[config.mk]
export PLATFORM = ihp-sg13g2
export DESIGN_NAME = dmem_requester
export DESIGN_NICKNAME = d
export VERILOG_FILES = /design/src/rtl/y86_pkg.sv /design/src/rtl/dmem_op_decode.sv /design/src/rtl/dmem_requester.sv
export SDC_FILE = /design/constraint.sdc
export NUM_CORES = 1
export LEC_CHECK = 0
export BUFFER_PORTS_ARGS = -buffer_cell sg13g2_buf_2
export CORE_ASPECT_RATIO = 0.7
export CORE_MARGIN = 20
export CORE_UTILIZATION = 40
export DETAILED_ROUTE_END_ITERATION = 10
export GPL_ROUTABILITY_DRIVEN = 0
export GPL_TIMING_DRIVEN = 0
export HOLD_SLACK_MARGIN = 0.03
export PLACE_DENSITY = 0.69
export RECOVER_POWER = 25
export SLEW_MARGIN = 15
export SYNTH_ARGS = -nofsm -noshare
export SYNTH_HDL_FRONTEND = slang
export SYNTH_SLANG_ARGS = --single-unit
[constraint.sdc]
create_clock -name clk -period 3.1 [get_ports clk]
set_input_delay 0.155 -clock clk [delete_from_list [all_inputs] [get_ports clk]]
set_output_delay 0.155 -clock clk [all_outputs]
set_load 0.05 [all_outputs]
[src/rtl/y86_pkg.sv]
// Shared Y86-64 definitions: instruction codes, memory-stage FSM states and bus command payload.
package y86_pkg;

  localparam int unsigned XLEN    = 64;
  localparam int unsigned ICODE_W = 4;

  localparam logic [ICODE_W-1:0] I_RMMOVQ = 4'h4;
  localparam logic [ICODE_W-1:0] I_MRMOVQ = 4'h5;
  localparam logic [ICODE_W-1:0] I_CALL   = 4'h8;
  localparam logic [ICODE_W-1:0] I_RET    = 4'h9;
  localparam logic [ICODE_W-1:0] I_PUSHQ  = 4'hA;
  localparam logic [ICODE_W-1:0] I_POPQ   = 4'hB;

  typedef enum logic [1:0] {
    IDLE = 2'd0,
    REQ  = 2'd1,
    WAIT = 2'd2,
    DONE = 2'd3
  } state_t;

  typedef struct packed {
    logic            we;
    logic [XLEN-1:0] addr;
    logic [XLEN-1:0] wdata;
  } mem_cmd_t;

endpackage

[src/rtl/dmem_op_decode.sv]
// Maps a memory-stage instruction onto a single read or write: direction, address and write data.
module dmem_op_decode
  import y86_pkg::*;
(
  input  logic [ICODE_W-1:0] icode,
  input  logic [XLEN-1:0]    valA,
  input  logic [XLEN-1:0]    valE,
  input  logic [XLEN-1:0]    valP,
  output logic               is_rd,
  output logic               is_wr,
  output logic [XLEN-1:0]    addr,
  output logic [XLEN-1:0]    wdata
);

  always_comb begin
    is_rd = 1'b0;
    is_wr = 1'b0;
    addr  = valE;
    wdata = valA;
    case (icode)
      I_RMMOVQ, I_PUSHQ: is_wr = 1'b1;
      I_CALL: begin
        is_wr = 1'b1;
        wdata = valP;
      end
      I_MRMOVQ: is_rd = 1'b1;
      // Stack pops address through the old stack pointer in valA
      I_RET, I_POPQ: begin
        is_rd = 1'b1;
        addr  = valA;
      end
      default: ;
    endcase
  end

endmodule

[src/rtl/dmem_requester.sv]
// Memory-stage initiator: one req/gnt/rvalid transaction per instruction, with address
// range checking, a REQ+WAIT timeout and a held read-data register.
module dmem_requester
  import y86_pkg::*;
#(
  parameter int unsigned ADDR_MAX = 8192,
  parameter int unsigned TIMEOUT  = 64,
  parameter int unsigned CNT_W    = 7
) (
  input  logic               clk,
  input  logic               reset,
  input  logic               m_valid,
  input  logic [ICODE_W-1:0] icode,
  input  logic [XLEN-1:0]    valA,
  input  logic [XLEN-1:0]    valE,
  input  logic [XLEN-1:0]    valP,
  output logic               busy,
  output logic               done,
  output logic [XLEN-1:0]    valM,
  output logic               dmem_error,
  output logic               mem_req,
  output logic               mem_we,
  output logic [XLEN-1:0]    mem_addr,
  output logic [XLEN-1:0]    mem_wdata,
  input  logic               mem_gnt,
  input  logic               mem_rvalid,
  input  logic [XLEN-1:0]    mem_rdata
);

  state_t          state, state_n;
  logic [CNT_W-1:0] cnt, cnt_n;
  logic            err, err_n;
  mem_cmd_t        cmd, cmd_n;
  logic [XLEN-1:0] valm_n;
  logic            timed_out;

  logic            dec_rd, dec_wr;
  logic [XLEN-1:0] dec_addr, dec_wdata;

  dmem_op_decode u_decode (
    .icode (icode),
    .valA  (valA),
    .valE  (valE),
    .valP  (valP),
    .is_rd (dec_rd),
    .is_wr (dec_wr),
    .addr  (dec_addr),
    .wdata (dec_wdata)
  );

  assign mem_we    = cmd.we;
  assign mem_addr  = cmd.addr;
  assign mem_wdata = cmd.wdata;

  // Last permitted REQ/WAIT cycle: the counter reaches TIMEOUT on the edge that leaves it
  assign timed_out = (cnt >= CNT_W'(TIMEOUT - 1));

  always_ff @(posedge clk) begin
    if (reset) begin
      state      <= IDLE;
      cnt        <= '0;
      err        <= 1'b0;
      cmd        <= '0;
      valM       <= '0;
      busy       <= 1'b0;
      done       <= 1'b0;
      dmem_error <= 1'b0;
      mem_req    <= 1'b0;
    end else begin
      state      <= state_n;
      cnt        <= cnt_n;
      err        <= err_n;
      cmd        <= cmd_n;
      valM       <= valm_n;
      busy       <= (state_n != IDLE);
      done       <= (state_n == DONE);
      dmem_error <= (state_n == DONE) && err_n;
      mem_req    <= (state_n == REQ);
    end
  end

  always_comb begin
    state_n = state;
    cnt_n   = cnt;
    err_n   = err;
    cmd_n   = cmd;
    valm_n  = valM;
    case (state)
      IDLE: begin
        cnt_n = '0;
        err_n = 1'b0;
        if (m_valid) begin
          cmd_n.we    = dec_wr;
          cmd_n.addr  = dec_addr;
          cmd_n.wdata = dec_wdata;
          if (!(dec_rd || dec_wr)) begin
            state_n = DONE;
          end else if (dec_addr > XLEN'(ADDR_MAX)) begin
            state_n = DONE;
            err_n   = 1'b1;
          end else begin
            state_n = REQ;
          end
        end
      end
      REQ: begin
        cnt_n = cnt + CNT_W'(1);
        // A completion in the final allowed cycle wins over the timeout
        if (mem_gnt && cmd.we) begin
          state_n = DONE;
        end else if (mem_gnt && mem_rvalid) begin
          valm_n  = mem_rdata;
          state_n = DONE;
        end else if (timed_out) begin
          state_n = DONE;
          err_n   = 1'b1;
        end else if (mem_gnt) begin
          state_n = WAIT;
        end
      end
      WAIT: begin
        cnt_n = cnt + CNT_W'(1);
        if (mem_rvalid) begin
          valm_n  = mem_rdata;
          state_n = DONE;
        end else if (timed_out) begin
          state_n = DONE;
          err_n   = 1'b1;
        end
      end
      DONE: begin
        cnt_n   = '0;
        state_n = IDLE;
      end
      default: state_n = IDLE;
    endcase
  end

endmodule
==> results.ini, run 1 <==
[drt]
drt-pass1-iter-count = 6
wl_metal4_um = 2920
wl_metal2_um = 33900
drt-wirelength-per-cell_um = 34.3
drt_wl_total_um = 67200
vias = 10900
routed.top_layer = Metal5
metal3WireLength_um = 30300
drc = 0
drtIter0Drc = 561
vias_per_cell = 5.56
antenna_left = 0

[floorplanning]
taps = 0
dieWidth_um = 301
fp.coreArea_sq_um = 46300
initial_core_util_pct = 41.2
io_pins = 462
die_h_um = 223
dieArea_sq_um = 67000
rows = 47

[logic_synthesis]
synth_top_cell_by_area = dfrbpq_1
ys_ff_latch = 207
ys_warn_count = 1
avgSynthCellArea_sq_um = 17.0
syn_area_sq_um = 19100
yosysSeqAreaShare_pct = 53.2
synth.area.top_cells = dfrbpq_1 53%, mux2_1 12%, nor2_1 10%, nor3_1 6.3%, nand2_1 5.2%
syn_inst = 1120
synth_top_area_share_pct = 53.2
synth_cell_types = 28

[hold_path]
min_path_cells = 3
hp-class = in -> reg

[finish]
fin_nets = 2225
syn_to_final_growth_pct = 44.4
drive_above_1_share_pct = 22.3
num_antenna_cells = 0

[place]
portBuffers = 460
place_hpwl_um = 56000
dp_worst_setup_slack_ns = 1.28

[sta]
skew_ns = 0.0152
max_freq_mhz = 526
rsz0062_at_grt = false
post-route-period-util_pct = 61.3
finalHoldViolations = 0
relSlewSlack_pct = 85.4
drv_fanout = 0
hold_slack_ns = 0.0611
slew_violations = 0
layout_setup_ws_ns = 1.20
finalCriticalPeriod_ns = 1.90
worst_pin_slew_ns = 0.365
fin_setup_tns_ns = 0
setup_viol = 0

[power]
power.density_nw_per_um2 = 284
vdd_ir_drop_max_mv = 3.84
power.leakage_nw = 1330
total_power_mw = 7.83

[clock_network]
cts_resized = 0
worstSkewPairLatency_ns = 0.31
cts_sinks = 207
numCtsBuffers = 31
cts_tree = done
cts.path.max_buffers = 3
post-cts-setup-buffer-count = 0
root_buffer = buf_8
clkTransAtPathRegs_ns = 0.03
htreeDepth = 2

[grt]
antenna_found_initial = 0
grt_pass1_vias = 11300
gr-total-overflow = 0
grt_max_degree = 9
grtUsageTotal_pct = 12.7
grt_pass1_wl_um = 93900

[worst_setup_path]
cp_max_fo = 8
critical_path_class = reg -> reg
end_kind = flop
crit_path_start_kind = flop
crit_required_ns = 3.26
rr_worst_depth = 10
critPathArrivalTime_ns = 2.06

[job]
drv_cap = 0

[status]
outcome = complete, no violations

==> cells in the mapped netlist <==
cell type / count
buf_1: 40
xor2_1: 5
mux2_1: 128
and4_1: 4
nand3_1: 1
tiehi: 1
a21oi_1: 69
buf_8: 1
buf_4: 10
nor2b_1: 1
xnor2_1: 2
buf_2: 34
or2_1: 1
nand2b_1: 6
a221oi_1: 6
nand3b_1: 4
a22oi_1: 3
nand4_1: 4
nor2_1: 271
inv_1: 6
and2_1: 5
a21o_1: 6
or4_1: 12
nor4_1: 20
nor3_1: 133
nand2_1: 136
o21ai_1: 4
dfrbpq_1: 207
==> cell families after synthesis <==
kind of cell	Yosys count	synth area share (%)
compound gates	88	4.50
xor+xnor	7	0.533
buf+inv	91	4.20
flops	207	53.2
mux	128	12.2
other cells	1	0.0381
simple gates	598	25.3
==> layout by cell type (no fill, tap or decap), types with 7 or more instances in the layout <==
cell | Yosys | final
mux2_1 | 128 | 128
nor4_1 | 20 | 20
nor3_1 | 133 | 133
buf_16 | 0 | 28
buf_4 | 10 | 9
dlygate4sd3_1 | 0 | 63
buf_1 | 40 | 219
buf_2 | 34 | 394
a21oi_1 | 69 | 69
nand2_1 | 136 | 136
nor2_1 | 271 | 271
or4_1 | 12 | 12
inv_1 | 6 | 7
tiehi | 1 | 207
dfrbpq_1 | 207 | 207
==> metrics by stage <==
step	instance area [sq um]	utilization [%]	std cells
finish	27500	59.5	1961
global route	27500	59.5	1961
CTS	27700	59.9	1961
detailed placement	25300	54.6	1864
global placement	24700	53.4	1786
floorplan	20600	-	1326
==> registers in the layout, indices dropped and copies added (netlist names) <==
register and count:
busy 1, mem_wdata 64, mem_addr 64, cnt 7
valM 64, err 1, mem_we 1, done 1
dmem_error 1, mem_req 1, state 2
==> final cells by class <==
class / instances / area, sq um
Sequential cell: 207 / 10100
Clock inverter: 1 / 5.44
Fill cell: 2558 / 18800
Multi-Input combinational cell: 821 / 8110
Buffer: 85 / 760
Tie cell: 207 / 1500
Timing Repair Buffer: 601 / 5590
Inverter: 6 / 32.7
Clock buffer: 33 / 1390
==> power breakdown <==
part | internal [mW] | switching [mW] | total (mW)
clock | 1.42 | 0.817 | 2.24
combinational | 0.508 | 1.03 | 1.53
sequential | 3.97 | 0.0871 | 4.05
total | 5.90 | 1.93 | 7.83
==> final timing paths <==
check,to,startpoint,slack [ns]
setup / recovery,mem_addr[43],state[1],1.20
hold / removal,valM[15],mem_rdata[15],0.06
setup reg to reg,mem_addr[43],state[1],1.20
hold reg to reg,valM[47],valM[47],0.29
==> worst max-delay path, cell delays in order (launching register included) <==
cell and delay (ns):
dfrbpq_1 0.17, buf_1 0.16, nor2_1 0.07, nand2_1 0.04, buf_2 0.16, buf_2 0.14
buf_1 0.31, buf_1 0.23, buf_1 0.25, nor2_1 0.09, nor3_1 0.13
==> repair_timing <==
| item | in CTS | in global routing |
|---|---|---|
| endpoints found under the hold margin | 63 | 0 |
| hold buffers | 63 | 0 |
| endpoints found under the setup margin | 0 | 0 |
==> layer usage <==
metal / vias to the layer above / track usage, %
Metal5: - / 0
Metal1: 5429 / -
Metal4: 4 / 0.456
Metal2: 5149 / 30.5
Metal3: 320 / 21.1
(Power assumes the default switching activity.)
==> run 2: changes to the inputs <==
- clock period: 3.1 -> 1.77 ns (I/O delays scaled with it)
==> results.ini, run 2 (synthesis results as in run 1) <==
[power]
seq_power_share_pct = 51.7
power.leakage_nw = 1330
power.density_nw_per_um2 = 497
p_clk_share_pct = 28.6
internal_power_mw = 10.3
vdd_ir_drop_max_mv = 6.61
comb_power_share_pct = 19.7
p_switching_mw = 3.38
swShare_pct = 24.7

[grt]
antenna_found_initial = 0
grt_pass1_wl_um = 94100
gr-total-overflow = 0
grtUsageTotal_pct = 12.8
grt_max_degree = 9
grt_pass1_vias = 11300

[sta]
setup_viol = 0
fin_setup_tns_ns = 0
drv_fanout = 0
finalHoldViolations = 0
relSlewSlack_pct = 85.9
post-route-period-util_pct = 88.9
rsz0062_at_grt = false
slew_violations = 0
worst_pin_slew_ns = 0.355
finalCriticalPeriod_ns = 1.57
max_freq_mhz = 635
skew_ns = 0.0152

[floorplanning]
dieArea_sq_um = 67000
fp.coreArea_sq_um = 46300
rows = 47
taps = 0
initial_core_util_pct = 41.2
dieWidth_um = 301
io_pins = 462
die_h_um = 223

[drt]
drc = 0
drt-pass1-iter-count = 5
drtIter0Drc = 614
vias_per_cell = 5.59
drt_wl_total_um = 67300
vias = 11000
drt-wirelength-per-cell_um = 34.3
antenna_left = 0

[clock_network]
post-cts-setup-buffer-count = 0
numCtsBuffers = 31
cts.path.max_buffers = 3
root_buffer = buf_8
worstSkewPairLatency_ns = 0.32
cts_tree = done
clkTransAtPathRegs_ns = 0.03
cts_sinks = 207
htreeDepth = 2

[worst_setup_path]
crit_required_ns = 1.93
path_common_cell = buf_4
critPathArrivalTime_ns = 1.74
end_kind = flop
critical_path_class = reg -> reg
worst-path-buf-inv = 5
cp_max_fo = 8
cp_top_family = buffers and inverters
critical_path.slowest_cell = buf_1
cp_cell_sequence = buf_4 -> nand2b_1 -> o21ai_1 -> and2_1 -> buf_4 -> buf_2 -> buf_4 -> buf_1 -> nand2_1 -> a21oi_1
crit_path_start_kind = flop
slowest_delay_ns = 0.19

[place]
dp_cells = 1864
place_hpwl_um = 56000
portBuffers = 460

[finish]
instances_no_fill = 1964
syn_to_final_growth_pct = 44.8
num_antenna_cells = 0
final_util_pct = 59.6
fin_nets = 2228
mostFrequentLayoutCell = buf_2
mostFrequentLayoutCells = 398 x buf_2, 271 x nor2_1, 214 x buf_1
drive_above_1_share_pct = 22.5

[status]
outcome = complete, no violations

[job]
drv_cap = 0

[hold_path]
hp-class = in -> reg

-- run 2: cell count changes in the layout (fill, tap and decap cells not counted), sizes merged --
| cell | delta |
|---|---|
| dlygate4sd3 | +3 |
-- run 2: per-layer routing --
layer   GRT usage [%]  routed length [um]  vias up
Metal1              -                   -     5441
Metal3           21.1               30300      378
Metal4          0.397                3180        4
Metal2           30.7               33800     5151
Metal5              0                  53        -
-- run 2: power by group through the flow --
| stage | logic [mW] | registers [mW] | clock network (mW) |
|---|---|---|---|
| final | 2.70 | 7.10 | 3.93 |
| after global routing | 2.89 | 7.13 | 4.11 |
| after CTS | 2.72 | 7.10 | 3.96 |
| after detailed placement | 2.62 | 7.15 | 0 |
| after global placement | 2.52 | 7.13 | 0 |
| after floorplan | 0.845 | 7.86 | 0 |
-- run 2: worst register-to-register path, stage delays in order, from the launching register on --
cell and delay (ns):
dfrbpq_1 0.17, buf_4 0.09, nand2b_1 0.10, o21ai_1 0.14, and2_1 0.13, buf_4 0.10, buf_2 0.15, buf_4 0.14
buf_1 0.19, nand2_1 0.13, a21oi_1 0.11
-- run 2: repair_timing --
item,in CTS,in global routing
resized for setup,1,3
hold endpoints to repair,66,0
hold buffers,66,0
setup endpoints to repair,5,4
cloned,0,0
pin swaps,0,0
-- run 2: per-stage QoR --
stage / total power [mW] / cell area (sq um) / worst slack (ns) / hold slack [ns]
2_1_floorplan: 8.71 / 20600 / 0.697 / 0.194
3_3_place_gp: 9.65 / 24700 / 0.293 / 0.259
3_5_place_dp: 9.77 / 25300 / -0.0323 / 0.263
4_1_cts: 13.8 / 27800 / 0.105 / 0.0429
5_1_grt: 14.1 / 27600 / 0.0511 / 0.0448
6_report: 13.7 / 27600 / 0.196 / 0.0628
-- run 2: path summary, 6_finish.rpt --
kind | start | to | slack, ns | cells after the start
worst min-delay path | valP[17] | mem_wdata[17] | 0.06 | 4
worst max-delay path | state[1] | valM[4] | 0.20 | 10
worst min register to register | valM[47] | valM[47] | 0.29 | 2
worst max register to register | state[1] | valM[4] | 0.20 | 10
-- run 2: layout make-up --
| cell class | instances | area [sq um] |
|---|---|---|
| clock inverter | 1 | 5.44 |
| clock buffer | 33 | 1390 |
| fill | 2548 | 18700 |
| buffer | 85 | 767 |
| inverter | 6 | 32.7 |
| tie | 207 | 1500 |
| timing repair buffer | 604 | 5640 |
| sequential | 207 | 10100 |
| multi-input combinational | 821 | 8110 |
==> run 3: changes to the inputs <==
- CTS_CLUSTER_SIZE: unset -> 6
- PLACE_DENSITY: 0.69 -> 0.67
==> results.ini, run 3 (synthesis results as in run 1) <==
[hold_path]
hp-class = in -> reg

[floorplanning]
dieWidth_um = 301
io_pins = 462
initial_core_util_pct = 41.2
fp.coreArea_sq_um = 46300
die_h_um = 223
rows = 47
taps = 0
dieArea_sq_um = 67000

[grt]
gr-total-overflow = 0
grt_max_degree = 9
grt_pass1_wl_um = 93200
grtUsageTotal_pct = 12.7
antenna_found_initial = 0
grt_pass1_vias = 11500

[drt]
drtIter0Drc = 428
drt_wl_total_um = 66800
wl_metal2_um = 33900
vias = 10800
drt-wirelength-per-cell_um = 33.7
antenna_left = 0
drc = 0
vias_per_cell = 5.47
drt-pass1-iter-count = 5
routed.top_layer = Metal5
metal3WireLength_um = 30400
wl_metal4_um = 2490

[worst_setup_path]
slowest_delay_ns = 0.24
critical_path_class = reg -> reg
reg2reg_slack_ns = 0.17
cp_max_fo = 8
crit_required_ns = 1.94
rr_worst_depth = 10
rr_endpoint = mem_addr[43]
worst-path-buf-inv = 6
critical_path.slowest_cell = buf_2
setup.worst_path.start = state[0]
crit_cells = 10
end_kind = flop
cp_top_family = buffers and inverters
crit_path_start_kind = flop
cp_cell_sequence = buf_4 -> nor2_1 -> and2_1 -> buf_2 -> buf_2 -> buf_2 -> buf_2 -> buf_1 -> nor2_1 -> nor3_1
critPathArrivalTime_ns = 1.77
path_common_cell = buf_2
crit-reg2reg-launch = state[0]
endpoint = mem_addr[43]

[finish]
syn_to_final_growth_pct = 48.2
drive_above_1_share_pct = 23.2
mostFrequentLayoutCell = buf_2
fin_nets = 2241
num_antenna_cells = 0
mostFrequentLayoutCells = 398 x buf_2, 271 x nor2_1, 214 x buf_1

[sta]
drv_fanout = 0
layout_setup_ws_ns = 0.170
finalCriticalPeriod_ns = 1.60
skew_ns = 0.00731
worst_pin_slew_ns = 0.335
hold_slack_ns = 0.0629
max_freq_mhz = 625
fin_setup_tns_ns = 0
setup_viol = 0
slew_violations = 0
relSlewSlack_pct = 86.6
finalHoldViolations = 0
post-route-period-util_pct = 90.4
rsz0062_at_grt = false

[clock_network]
cts_sinks = 207
numCtsBuffers = 44
root_buffer = buf_8
htreeDepth = 3
cts_tree = done
clkTransAtPathRegs_ns = 0.02
cts.path.max_buffers = 3
worstSkewPairLatency_ns = 0.31

[status]
outcome = complete, no violations

[place]
place_hpwl_um = 55800
dp_worst_setup_slack_ns = 0.00322
portBuffers = 460

[power]
power.leakage_nw = 1300
total_power_mw = 15.1
power.density_nw_per_um2 = 535
vdd_ir_drop_max_mv = 8.96

[job]
drv_cap = 0

==> run 3: cell count changes in the layout (fill, tap and decap cells not counted), sizes merged <==
cell,change
inv,-1
buf,+17
==> run 3: worst min-delay path by stage <==
stage | from | endpoint | slack (ns) | cells after the start
5_1_grt | valP[23] | mem_wdata[23] | 0.04 | 4
3_3_place_gp | mem_rdata[21] | valM[21] | 0.26 | 3
2_1_floorplan | mem_rdata[0] | valM[0] | 0.19 | 2
3_5_place_dp | mem_rdata[50] | valM[50] | 0.26 | 3
4_1_cts | valP[28] | mem_wdata[28] | 0.04 | 4
6_report | reset | mem_wdata[38] | 0.06 | 3
==> run 3: worst min-delay path, cell delays in order <==
cell	delay [ns]
buf_1	0.09
buf_1	0.11
nor3_1	0.05
==> run 3: final cells by class <==
| class | count | area [sq um] |
|---|---|---|
| inverter | 6 | 32.7 |
| multi-input combinational | 821 | 8110 |
| sequential | 207 | 10100 |
| buffer | 85 | 767 |
| clock buffer | 50 | 2050 |
| tie | 207 | 1500 |
| timing repair buffer | 604 | 5640 |
| fill | 2539 | 18100 |
==> run 3: repair_timing <==
| item | in CTS | in global routing |
|---|---|---|
| gates resized for setup | 1 | 3 |
| setup buffers | 0 | 0 |
| endpoints found under the hold margin | 66 | 0 |
| endpoints found under the setup margin | 3 | 53 |
| hold buffers | 66 | 0 |
==> run 3: power by group <==
part           internal [mW]  switching (mW)
Clock                   3.68            1.64
Sequential              6.95           0.150
Combinational          0.896            1.80
==> run 3: per-layer routing <==
layer | vias to the layer above | GRT usage, %
Metal1 | 5470 | -
Metal2 | 5085 | 30.1
Metal3 | 265 | 21.3
Metal4 | 6 | 0.528
Metal5 | - | 0
==> run 3: stage by stage <==
stage                     std cells  instance area, sq um  utilization [%]
after floorplan                1326                 20600                -
after global routing           1980                 28300             61.0
after global placement         1786                 24700             53.4
after CTS                      1980                 28400             61.4
after detailed placement       1864                 25300             54.6
final                          1980                 28300             61.0
